--- src/rtl/alu_input_sequencer.sv ---
// alu_input_sequencer: captures ALU operands A, B and opcode O from switches, one value per button press.
// Define ALU_SEQ_DEBOUNCE_EN to insert a counter-based debouncer ahead of the press edge detector.
module alu_input_sequencer #(
    parameter int N_BITS          = 8,
    parameter int DEBOUNCE_CYCLES = 4
) (
    input  logic              clk,
    input  logic              reset,
    input  logic [N_BITS-1:0] SW,
    input  logic              BTN,
    input  logic [N_BITS-1:0] Z,
    output logic [N_BITS-1:0] A,
    output logic [N_BITS-1:0] B,
    output logic [N_BITS-1:0] O,
    output logic [N_BITS-1:0] R,
    output logic              VALID,
    output logic [1:0]        STATE
);
    typedef enum logic [1:0] {LOAD_A = 2'd0, LOAD_B = 2'd1, LOAD_OP = 2'd2, SHOW = 2'd3} state_t;

    state_t            r_state, w_next;
    logic              r_sync1, r_sync2, r_hist;
    logic              w_level, w_press;
    logic [N_BITS-1:0] r_a, r_b, r_o, r_r;
    logic              r_valid;

    // Button history resets high so a press held through reset is ignored until re-pressed.
    always_ff @(posedge clk or posedge reset) begin
        if (reset) begin
            r_sync1 <= 1'b1;
            r_sync2 <= 1'b1;
        end else begin
            r_sync1 <= BTN;
            r_sync2 <= r_sync1;
        end
    end

`ifdef ALU_SEQ_DEBOUNCE_EN
    localparam int CW = $clog2(DEBOUNCE_CYCLES + 1);
    logic [CW-1:0] r_db_cnt;
    logic          r_db_level;
    always_ff @(posedge clk or posedge reset) begin
        if (reset) begin
            r_db_level <= 1'b1;
            r_db_cnt   <= '0;
        end else if (r_sync2 == r_db_level) begin
            r_db_cnt   <= '0;
        end else if (r_db_cnt == CW'(DEBOUNCE_CYCLES - 1)) begin
            r_db_level <= r_sync2;
            r_db_cnt   <= '0;
        end else begin
            r_db_cnt   <= r_db_cnt + 1'b1;
        end
    end
    assign w_level = r_db_level;
`else
    assign w_level = r_sync2;
`endif

    always_ff @(posedge clk or posedge reset) begin
        if (reset) r_hist <= 1'b1;
        else       r_hist <= w_level;
    end

    assign w_press = w_level & ~r_hist;

    always_ff @(posedge clk or posedge reset) begin
        if (reset) r_state <= LOAD_A;
        else       r_state <= w_next;
    end

    // States are numbered in load order, so SHOW wraps back to LOAD_A.
    always_comb begin
        w_next = r_state;
        w_next = w_press ? state_t'(r_state + 2'd1) : r_state;
    end

    always_ff @(posedge clk or posedge reset) begin
        if (reset) begin
            r_a     <= '0;
            r_b     <= '0;
            r_o     <= '0;
            r_r     <= '0;
            r_valid <= 1'b0;
        end else begin
            if (w_press && r_state == LOAD_A)  r_a <= SW;
            if (w_press && r_state == LOAD_B)  r_b <= SW;
            if (w_press && r_state == LOAD_OP) r_o <= SW;
            if (r_state == SHOW) begin
                if (w_press) begin
                    r_valid <= 1'b0;
                end else begin
                    r_r     <= Z;
                    r_valid <= 1'b1;
                end
            end
        end
    end

    assign A     = r_a;
    assign B     = r_b;
    assign O     = r_o;
    assign R     = r_r;
    assign VALID = r_valid;
    assign STATE = r_state;
endmodule

--- config.mk ---
export PLATFORM = ihp-sg13g2
export DESIGN_NAME = alu_input_sequencer
export DESIGN_NICKNAME = d
export VERILOG_FILES = /design/src/rtl/alu_input_sequencer.sv
export SDC_FILE = /design/constraint.sdc
export NUM_CORES = 1
export LEC_CHECK = 0
export ABC_AREA = 1
export BUFFER_PORTS_ARGS = -buffer_cell sg13g2_buf_2
export CORE_MARGIN = 35
export CORE_UTILIZATION = 45
export DETAILED_ROUTE_END_ITERATION = 8
export MAX_ROUTING_LAYER = Metal4
export PLACE_DENSITY_LB_ADDON = 0.1
export SLEW_MARGIN = 5
export SYNTH_ARGS = -nofsm -noshare
export SYNTH_HDL_FRONTEND = slang
export SYNTH_SLANG_ARGS = --single-unit
--- constraint.sdc ---
create_clock -name clk -period 1.1 [get_ports clk]
set_input_delay 0.11 -clock clk [delete_from_list [all_inputs] [get_ports clk]]
set_output_delay 0.11 -clock clk [all_outputs]
set_load 0.02 [all_outputs]
==> results of run 1 <==
==> critical path, stage by stage, from the launching register on <==
cell	delay [ns]
dfrbpq_1	0.19
inv_1	0.04
nor2_2	0.13
buf_1	0.13
buf_1	0.15
nand3_1	0.11
nand2_1	0.06
==> cells by family after synthesis <==
group / count (synthesis) / synth area share [%]
buf+inv: 12 / 4.17
xor+xnor: 1 / 0.505
simple gates: 108 / 30.2
flops: 38 / 64.8
compound gates: 1 / 0.316
==> metal layers <==
metal / global-route usage [%] / vias to the layer above / wire length [um]
Metal1: - / 707 / -
Metal2: 9.95 / 590 / 3510
Metal3: 6.87 / 17 / 3050
Metal4: 0 / 0 / 84
Metal5: - / - / 0
==> final cells by class <==
| type | count | share of cell area [%] |
|---|---|---|
| Clock inverter | 2 | 0.302 |
| Clock buffer | 9 | 3.63 |
| Sequential cell | 38 | 51.7 |
| Inverter | 8 | 1.36 |
| Multi-Input combinational cell | 110 | 24.9 |
| Timing Repair Buffer | 74 | 18.1 |
==> final timing paths <==
kind,start,endpoint
max in group asynchronous,reset,O[0]
hold reg to reg,r_sync1,r_sync2
min in group asynchronous,reset,r_sync1
setup / recovery,r_hist,O[0]
hold / removal,Z[4],R[4]
setup reg to reg,r_hist,O[0]
==> synthesized netlist by cell type <==
| master | count |
|---|---|
| nor2_1 | 1 |
| nor2_2 | 3 |
| buf_8 | 2 |
| buf_2 | 1 |
| nand2_2 | 4 |
| nand2_1 | 67 |
| dfrbpq_1 | 38 |
| o21ai_1 | 1 |
| inv_1 | 5 |
| xnor2_1 | 1 |
| buf_4 | 1 |
| nand3_1 | 33 |
| inv_2 | 3 |
==> sequential cells by signal (all words and copies together) (netlist names) <==
| register | cells |
|---|---|
| A | 8 |
| B | 8 |
| r_sync2 | 1 |
| r_sync1 | 1 |
| r_hist | 1 |
| VALID | 1 |
| STATE | 2 |
| O | 8 |
| R | 8 |
==> what timing repair did <==
item                                    4_1_cts  5_1_grt
gates resized for setup                       0        1
hold buffers                                  1        0
endpoints found under the hold margin         1        0
setup buffers                                 0        0
endpoints found under the setup margin        0        9
==> stage by stage <==
stage / power [mW] / utilization, % / hold WS [ns] / cells / instance area [um2]
6_report: 5.08 / 59.8 / 0.0546 / 241 / 3600
5_1_grt: 5.37 / 59.8 / 0.0455 / 241 / 3600
4_1_cts: 5.17 / 59.7 / 0.0438 / 241 / 3600
3_5_place_dp: 4.55 / 57.1 / 0.190 / 229 / 3440
3_3_place_gp: 4.50 / 57.1 / 0.190 / 229 / 3440
2_1_floorplan: 3.76 / - / 0.161 / 160 / 2870
==> where the power goes <==
group,switching [mW],internal [mW]
Sequential,0.220,2.72
Clock,0.305,0.305
Combinational,0.950,0.574
Total,1.47,3.60
==> flow_summary.toml, run 1 <==
[grt]
antenna_found_initial = 0
grt_max_degree = 9
grt_pass1_vias = 1408
grt_pass1_wl_um = 9730
grt_use_total_pct = 5.71
overflow = 0

[finish]
diodes = 0
mostFrequentLayoutCells = "67 x nand2_1, 55 x buf_2, 38 x dfrbpq_1, 33 x nand3_1, 17 x buf_1"
drive_gt1_share_pct = 31.5
final_common_cell = "nand2_1"
multi_input_area_um2 = 896
nets = 260
syn2layout_area_growth_pct = 25.3
final-seq-area_mm2 = 0.00186
nFillCells = 340

[sta]
setup_viol_count_final = 0
period_share_pct = 84.6
max_slew_margin_pct = 93.5
hold_viol_final = 0
fin_setup_tns_ns = 0
drv_fanout = 0
worst_slack_ns = 0.169
tightest_slew_ns = 0.162
max_freq_mhz = 1070
min_period_ns = 0.931
drv_slew = 0
rsz0062_at_grt = "false"
fin_skew_ns = 0.00340

[place]
globalplace.congestion = 0.672
place_ws_ns = 0.0841
portBuffers = 53
dp_hpwl_um = 5510

[critical_path]
crit_fanout = 8
reg2reg_slack_ns = 0.17
cp.arrival_ns = 1.04
critical_path.endpoint_type = "register"
crit_required_ns = 1.21
crit_type = "reg2reg"
startpoint_type = "register"
rr_worst_depth = 6

[drt]
routed_wirelength_um = 6640
wl_per_cell_um = 27.6
dr.pass1.iters = 4
ant_nets = 0
post_drt_via_cell_ratio = 5.45
via_count = 1314
drc = 0
first_iter_violations = 53

[logic_synthesis]
synth.cell_area_mm2 = 0.00287
ys_seq_elements = 38
synth_top_cell_by_area = "dfrbpq_1"
yosys_warnings = 1
synth_cell_types = 13
synth_top_area_share_pct = 64.8
syn-instance-count = 160
syn-mean-instance-area_um2 = 18.0
synth.area.top_cells = "dfrbpq_1 65%, nand2_1 17%, nand3_1 10%"
synth_fp_nets = 179
ys_seq_area_share_pct = 64.8

[floorplan]
die_h_um = 150
io_pins = 54
tap_cells = 0
dieArea_mm2 = 0.0225
core_area_mm2 = 0.00602
die_w_um = 150
start_util_pct = 47.7
num_rows = 20

[job]
maxCapViolCount = 0

[clock_network]
clk_path_buf_depth = 2
root_buffer = "buf_4"
cts_tree = "done"
cts_made_buffers = 9
htreeDepth = 3
cts.sinks = 38
insertion_delay_ns = 0.23
path_clk_slew_ns = 0.04

[worst_hold_path]
hold_depth = 3
hold_class = "in2reg"

[power]
power_density_mw_per_mm2 = 1410
p_leak_nw = 169
max-vdd-ir-drop_mv = 11.7

[outcome]
status = "completed"
(Power assumes the default switching activity.)
==> run 2: changes to the inputs <==
clock period = 0.9 ns   (was 1.1 ns; I/O delays follow)
==> run 2 against run 1 <==
Compared with the run above:
- first-iteration DRC count decreased by 13%
- non-clock buffer count did not move
- final area up 1.2%
- maximum frequency is 14% higher
- total power up 23%
- die area unchanged
- critical path depth decreased by 1
- critical endpoint is now B[2]
- largest power group unchanged
==> flow_summary.toml, run 2 (synthesis results as in run 1) <==
[floorplan]
die_w_um = 150
num_rows = 20
dieArea_mm2 = 0.0225
io_pins = 54
tap_cells = 0
core_area_mm2 = 0.00602
start_util_pct = 47.7
die_h_um = 150

[drt]
post_drt_via_cell_ratio = 5.28
via_count = 1272
first_iter_violations = 46
wl_per_cell_um = 26.9
drc = 0
routed_wirelength_um = 6490
dr.pass1.iters = 4
ant_nets = 0

[power]
combPwrFrac_pct = 30.1
power.total_mw = 6.22
power_switching_mw = 1.79
p_int_mw = 4.43
p_leak_nw = 169
swShare_pct = 28.8
pwr-share-seq_pct = 58.1
p_clk_share_pct = 11.8
power_density_mw_per_mm2 = 1710
max-vdd-ir-drop_mv = 15.6

[finish]
nets = 260
mostFrequentLayoutCells = "67 x nand2_1, 63 x buf_2, 36 x dfrbpq_1, 33 x nand3_1, 9 x buf_4"
syn2layout_area_growth_pct = 26.8
final_common_cell = "nand2_1"
drive_gt1_share_pct = 36.1
nFillCells = 327
diodes = 0
utilization_pct = 60.5

[sta]
worst_slack_ns = 0.0857
fin_setup_tns_ns = 0
tightest_slew_ns = 0.219
min_period_ns = 0.814
setup_viol_count_final = 0
period_share_pct = 90.5
fin_skew_ns = 0.00316
hold_viol_final = 0
drv_fanout = 0
rsz0062_at_grt = "false"
max_freq_mhz = 1230
drv_slew = 0
max_slew_margin_pct = 91.3

[grt]
grt_pass1_wl_um = 9330
grt_pass1_vias = 1354
grt_max_degree = 9
antenna_found_initial = 0
overflow = 0
grt_use_total_pct = 5.48

[critical_path]
critical_path.endpoint_type = "register"
startpoint_type = "register"
crit_fanout = 6
crit_required_ns = 1.01
cp.arrival_ns = 0.92
crit_type = "reg2reg"

[clock_network]
htreeDepth = 3
root_buffer = "buf_4"
path_clk_slew_ns = 0.04
cts_tree = "done"
cts_made_buffers = 9
insertion_delay_ns = 0.22
clk_path_buf_depth = 2
cts.sinks = 38

[worst_hold_path]
hold_class = "in2reg"

[place]
place_ws_ns = 0.0436
dp_hpwl_um = 5400
globalplace.congestion = 0.671
portBuffers = 53

[outcome]
status = "completed"

[job]
maxCapViolCount = 0
[run 2: changes by cell type in the layout (fill, tap and decap cells not counted)]
cell      delta
dfrbpq_1     -2
buf_8        +2
dfrbpq_2     +2
buf_4        -1
nor2_1       +1
nor2_2       -1
buf_2        +8
buf_1        -9
inv_2        +1
inv_1        -1
[run 2: final timing paths]
path	startpoint	to	slack, ns	cells past startpoint
max in group asynchronous	reset	B[2]	0.52	3
hold / removal	Z[1]	R[1]	0.04	3
setup / recovery	STATE[0]	B[2]	0.09	5
hold reg to reg	r_sync1	r_sync2	0.20	0
setup reg to reg	STATE[0]	B[2]	0.09	5
min in group asynchronous	reset	A[6]	0.10	2
[run 2: repair_timing]
| action | 4_1_cts | 5_1_grt |
|---|---|---|
| setup endpoints to repair | 0 | 15 |
| setup buffers | 0 | 1 |
| hold buffers | 1 | 0 |
| hold endpoints to repair | 1 | 0 |
| gates resized for setup | 0 | 5 |
[run 2: worst max-delay path, cell delays in order, from the launching register on]
cell and delay [ns]:
dfrbpq_2 0.23, inv_2 0.04, nor2_2 0.12, buf_1 0.15, nand3_1 0.10, nand2_1 0.05
[run 2: routing by layer]
| metal | vias to the layer above | GRT usage (%) | routed length (um) |
|---|---|---|---|
| Metal3 | 8 | 6.68 | 2990 |
| Metal2 | 558 | 9.45 | 3490 |
| Metal5 | - | - | 0 |
| Metal4 | 0 | 0 | 17 |
| Metal1 | 706 | - | - |
[run 2: final cells by class]
cell class / count / area, um2 / share of cell area (%)
sequential: 38 / 1870 / 51.2
clock inverter: 2 / 10.9 / 0.299
inverter: 8 / 50.8 / 1.39
timing repair buffer: 74 / 693 / 19.0
multi-input combinational: 110 / 893 / 24.5
clock buffer: 9 / 131 / 3.59
[run 2: metrics by stage]
step,area [um2],hold WS (ns),instances
after detailed placement,3460,0.190,228
final,3640,0.0385,241
after CTS,3610,0.0287,240
after floorplan,2880,0.141,160
after global placement,3460,0.189,228
after global routing,3640,0.0243,241
[run 2: power groups by stage]
stage               registers, mW  logic (mW)  clock network, mW
floorplan                    4.02       0.579                  0
global placement             3.61        1.89                  0
detailed placement           3.64        1.91                  0
CTS                          3.62        1.93              0.766
global route                 3.67        2.06              0.828
finish                       3.61        1.87              0.737
==> run 3: changes to the inputs <==
PLACE_DENSITY = 0.73   (was not set)
PLACE_DENSITY_LB_ADDON = not set   (was 0.1)
==> run 3 against run 2 <==
Compared with the run above:
- clock power barely moved
- critical path depth down 1
- clock skew fell by 0.00084 ns
- routed wire length down 0.15%
- largest power group unchanged
==> flow_summary.toml, run 3 (synthesis results as in run 1) <==
[outcome]
status = "completed"

[floorplan]
die_w_um = 150
die_h_um = 150
num_rows = 20
tap_cells = 0
dieArea_mm2 = 0.0225
start_util_pct = 47.7
io_pins = 54
core_area_mm2 = 0.00602

[drt]
via_count = 1275
dr_wl_metal3_um = 3040
post_drt_via_cell_ratio = 5.18
route.metal4.wl_um = 49
wl_per_cell_um = 26.3
routed_wirelength_um = 6480
dr.pass1.iters = 4
drc = 0
wl_metal2_um = 3390
ant_nets = 0
first_iter_violations = 60

[sta]
rsz0062_at_grt = "false"
max_freq_mhz = 1200
period_share_pct = 92.6
tightest_slew_ns = 0.236
worst_slack_ns = 0.0669
setup_viol_count_final = 0
min_period_ns = 0.833
max_slew_margin_pct = 90.6
fin_skew_ns = 0.00232
drv_slew = 0
fin_setup_tns_ns = 0
whs_ns = 0.0404
hold_viol_final = 0
drv_fanout = 0

[critical_path]
slowest_delay_ns = 0.24
path_delay_family = "simple AND/OR/NAND/NOR gates"
crit_required_ns = 1.00
path_cells = "nor2_2 > buf_1 > nand3_1 > nand2_1"
cp.arrival_ns = 0.94
crit_fanout = 7
critical_path.endpoint_type = "register"
critPathBufInv = 1
critical_path.slowest_cell = "dfrbpq_1"
crit_type = "reg2reg"
startpoint_type = "register"

[grt]
grt_pass1_wl_um = 9450
grt.metal3_usage_pct = 6.78
grt_max_degree = 9
overflow = 0
grtUsagemetal2_pct = 9.41
grt_busiest_layer = "Metal2"
grt_use_total_pct = 5.51
grt_pass1_vias = 1398
antenna_found_initial = 0
grt_util_metal4_pct = 0

[clock_network]
path_clk_slew_ns = 0.04
insertion_delay_ns = 0.22
root_buffer = "buf_4"
htreeDepth = 3
cts_made_buffers = 9
cts_tree = "done"
clk_path_buf_depth = 2
cts.sinks = 38

[power]
power.total_mw = 6.24
max-vdd-ir-drop_mv = 11.1
power_density_mw_per_mm2 = 1710
p_leak_nw = 172

[place]
portBuffers = 53
dp_hpwl_um = 5370
place_ws_ns = 0.0435
globalplace.congestion = 0.655

[worst_hold_path]
hold_class = "in2reg"

[finish]
diodes = 0
drive_gt1_share_pct = 33.7
final_common_cell = "nand2_1"
mostFrequentLayoutCells = "67 x nand2_1, 62 x buf_2, 38 x dfrbpq_1, 33 x nand3_1, 15 x buf_1"
multi_input_area_um2 = 893
final-seq-area_mm2 = 0.00186
nets = 265
nFillCells = 311
syn2layout_area_growth_pct = 27.0

[job]
maxCapViolCount = 0
run 3: cell count changes in the layout (fill, tap and decap cells not counted):
cell,delta
buf_1,+7
buf_8,-2
dfrbpq_1,+2
dfrbpq_2,-2
buf_2,-1
buf_4,+1
run 3: tightest hold or removal path, cell delays in order:
cell,delay [ns]
buf_2,0.06
nand3_1,0.04
nand2_1,0.04
run 3: final timing paths:
path	from	slack, ns	to	depth (start not counted)
max in group asynchronous	reset	0.47	B[4]	3
min in group asynchronous	reset	0.12	r_sync1	2
worst min-delay path	Z[1]	0.04	R[1]	3
worst min register to register	r_sync1	0.20	r_sync2	0
worst max register to register	STATE[0]	0.07	A[0]	4
worst max-delay path	STATE[0]	0.07	A[0]	4
run 3: power breakdown:
group / switching (mW) / internal [mW]
clock: 0.361 / 0.372
sequential: 0.275 / 3.33
combinational: 1.16 / 0.741
run 3: through the flow:
step,cells,util (%),area [um2]
after global placement,232,57.6,3470
after detailed placement,232,57.6,3470
after floorplan,160,-,2880
after global routing,246,60.6,3650
final,246,60.6,3650
after CTS,244,60.2,3630
run 3: layout make-up:
| type | count | share of cell area [%] |
|---|---|---|
| clock inverters | 2 | 0.298 |
| clock buffers | 9 | 3.58 |
| inverters | 8 | 1.39 |
| multi-input cells | 110 | 24.5 |
| repair buffers | 79 | 19.2 |
| flip-flops and latches | 38 | 51.0 |
run 3: timing repair:
item,4_1_cts,5_1_grt
gates resized for setup,0,3
hold endpoints to repair,1,0
hold buffers,1,0
setup buffers,0,2
endpoints found under the setup margin,0,13
run 3: per-layer routing:
metal / up-vias / share of wire (%)
Metal4: 0 / 0.76
Metal1: 716 / -
Metal3: 8 / 47
Metal5: - / 0
Metal2: 551 / 52
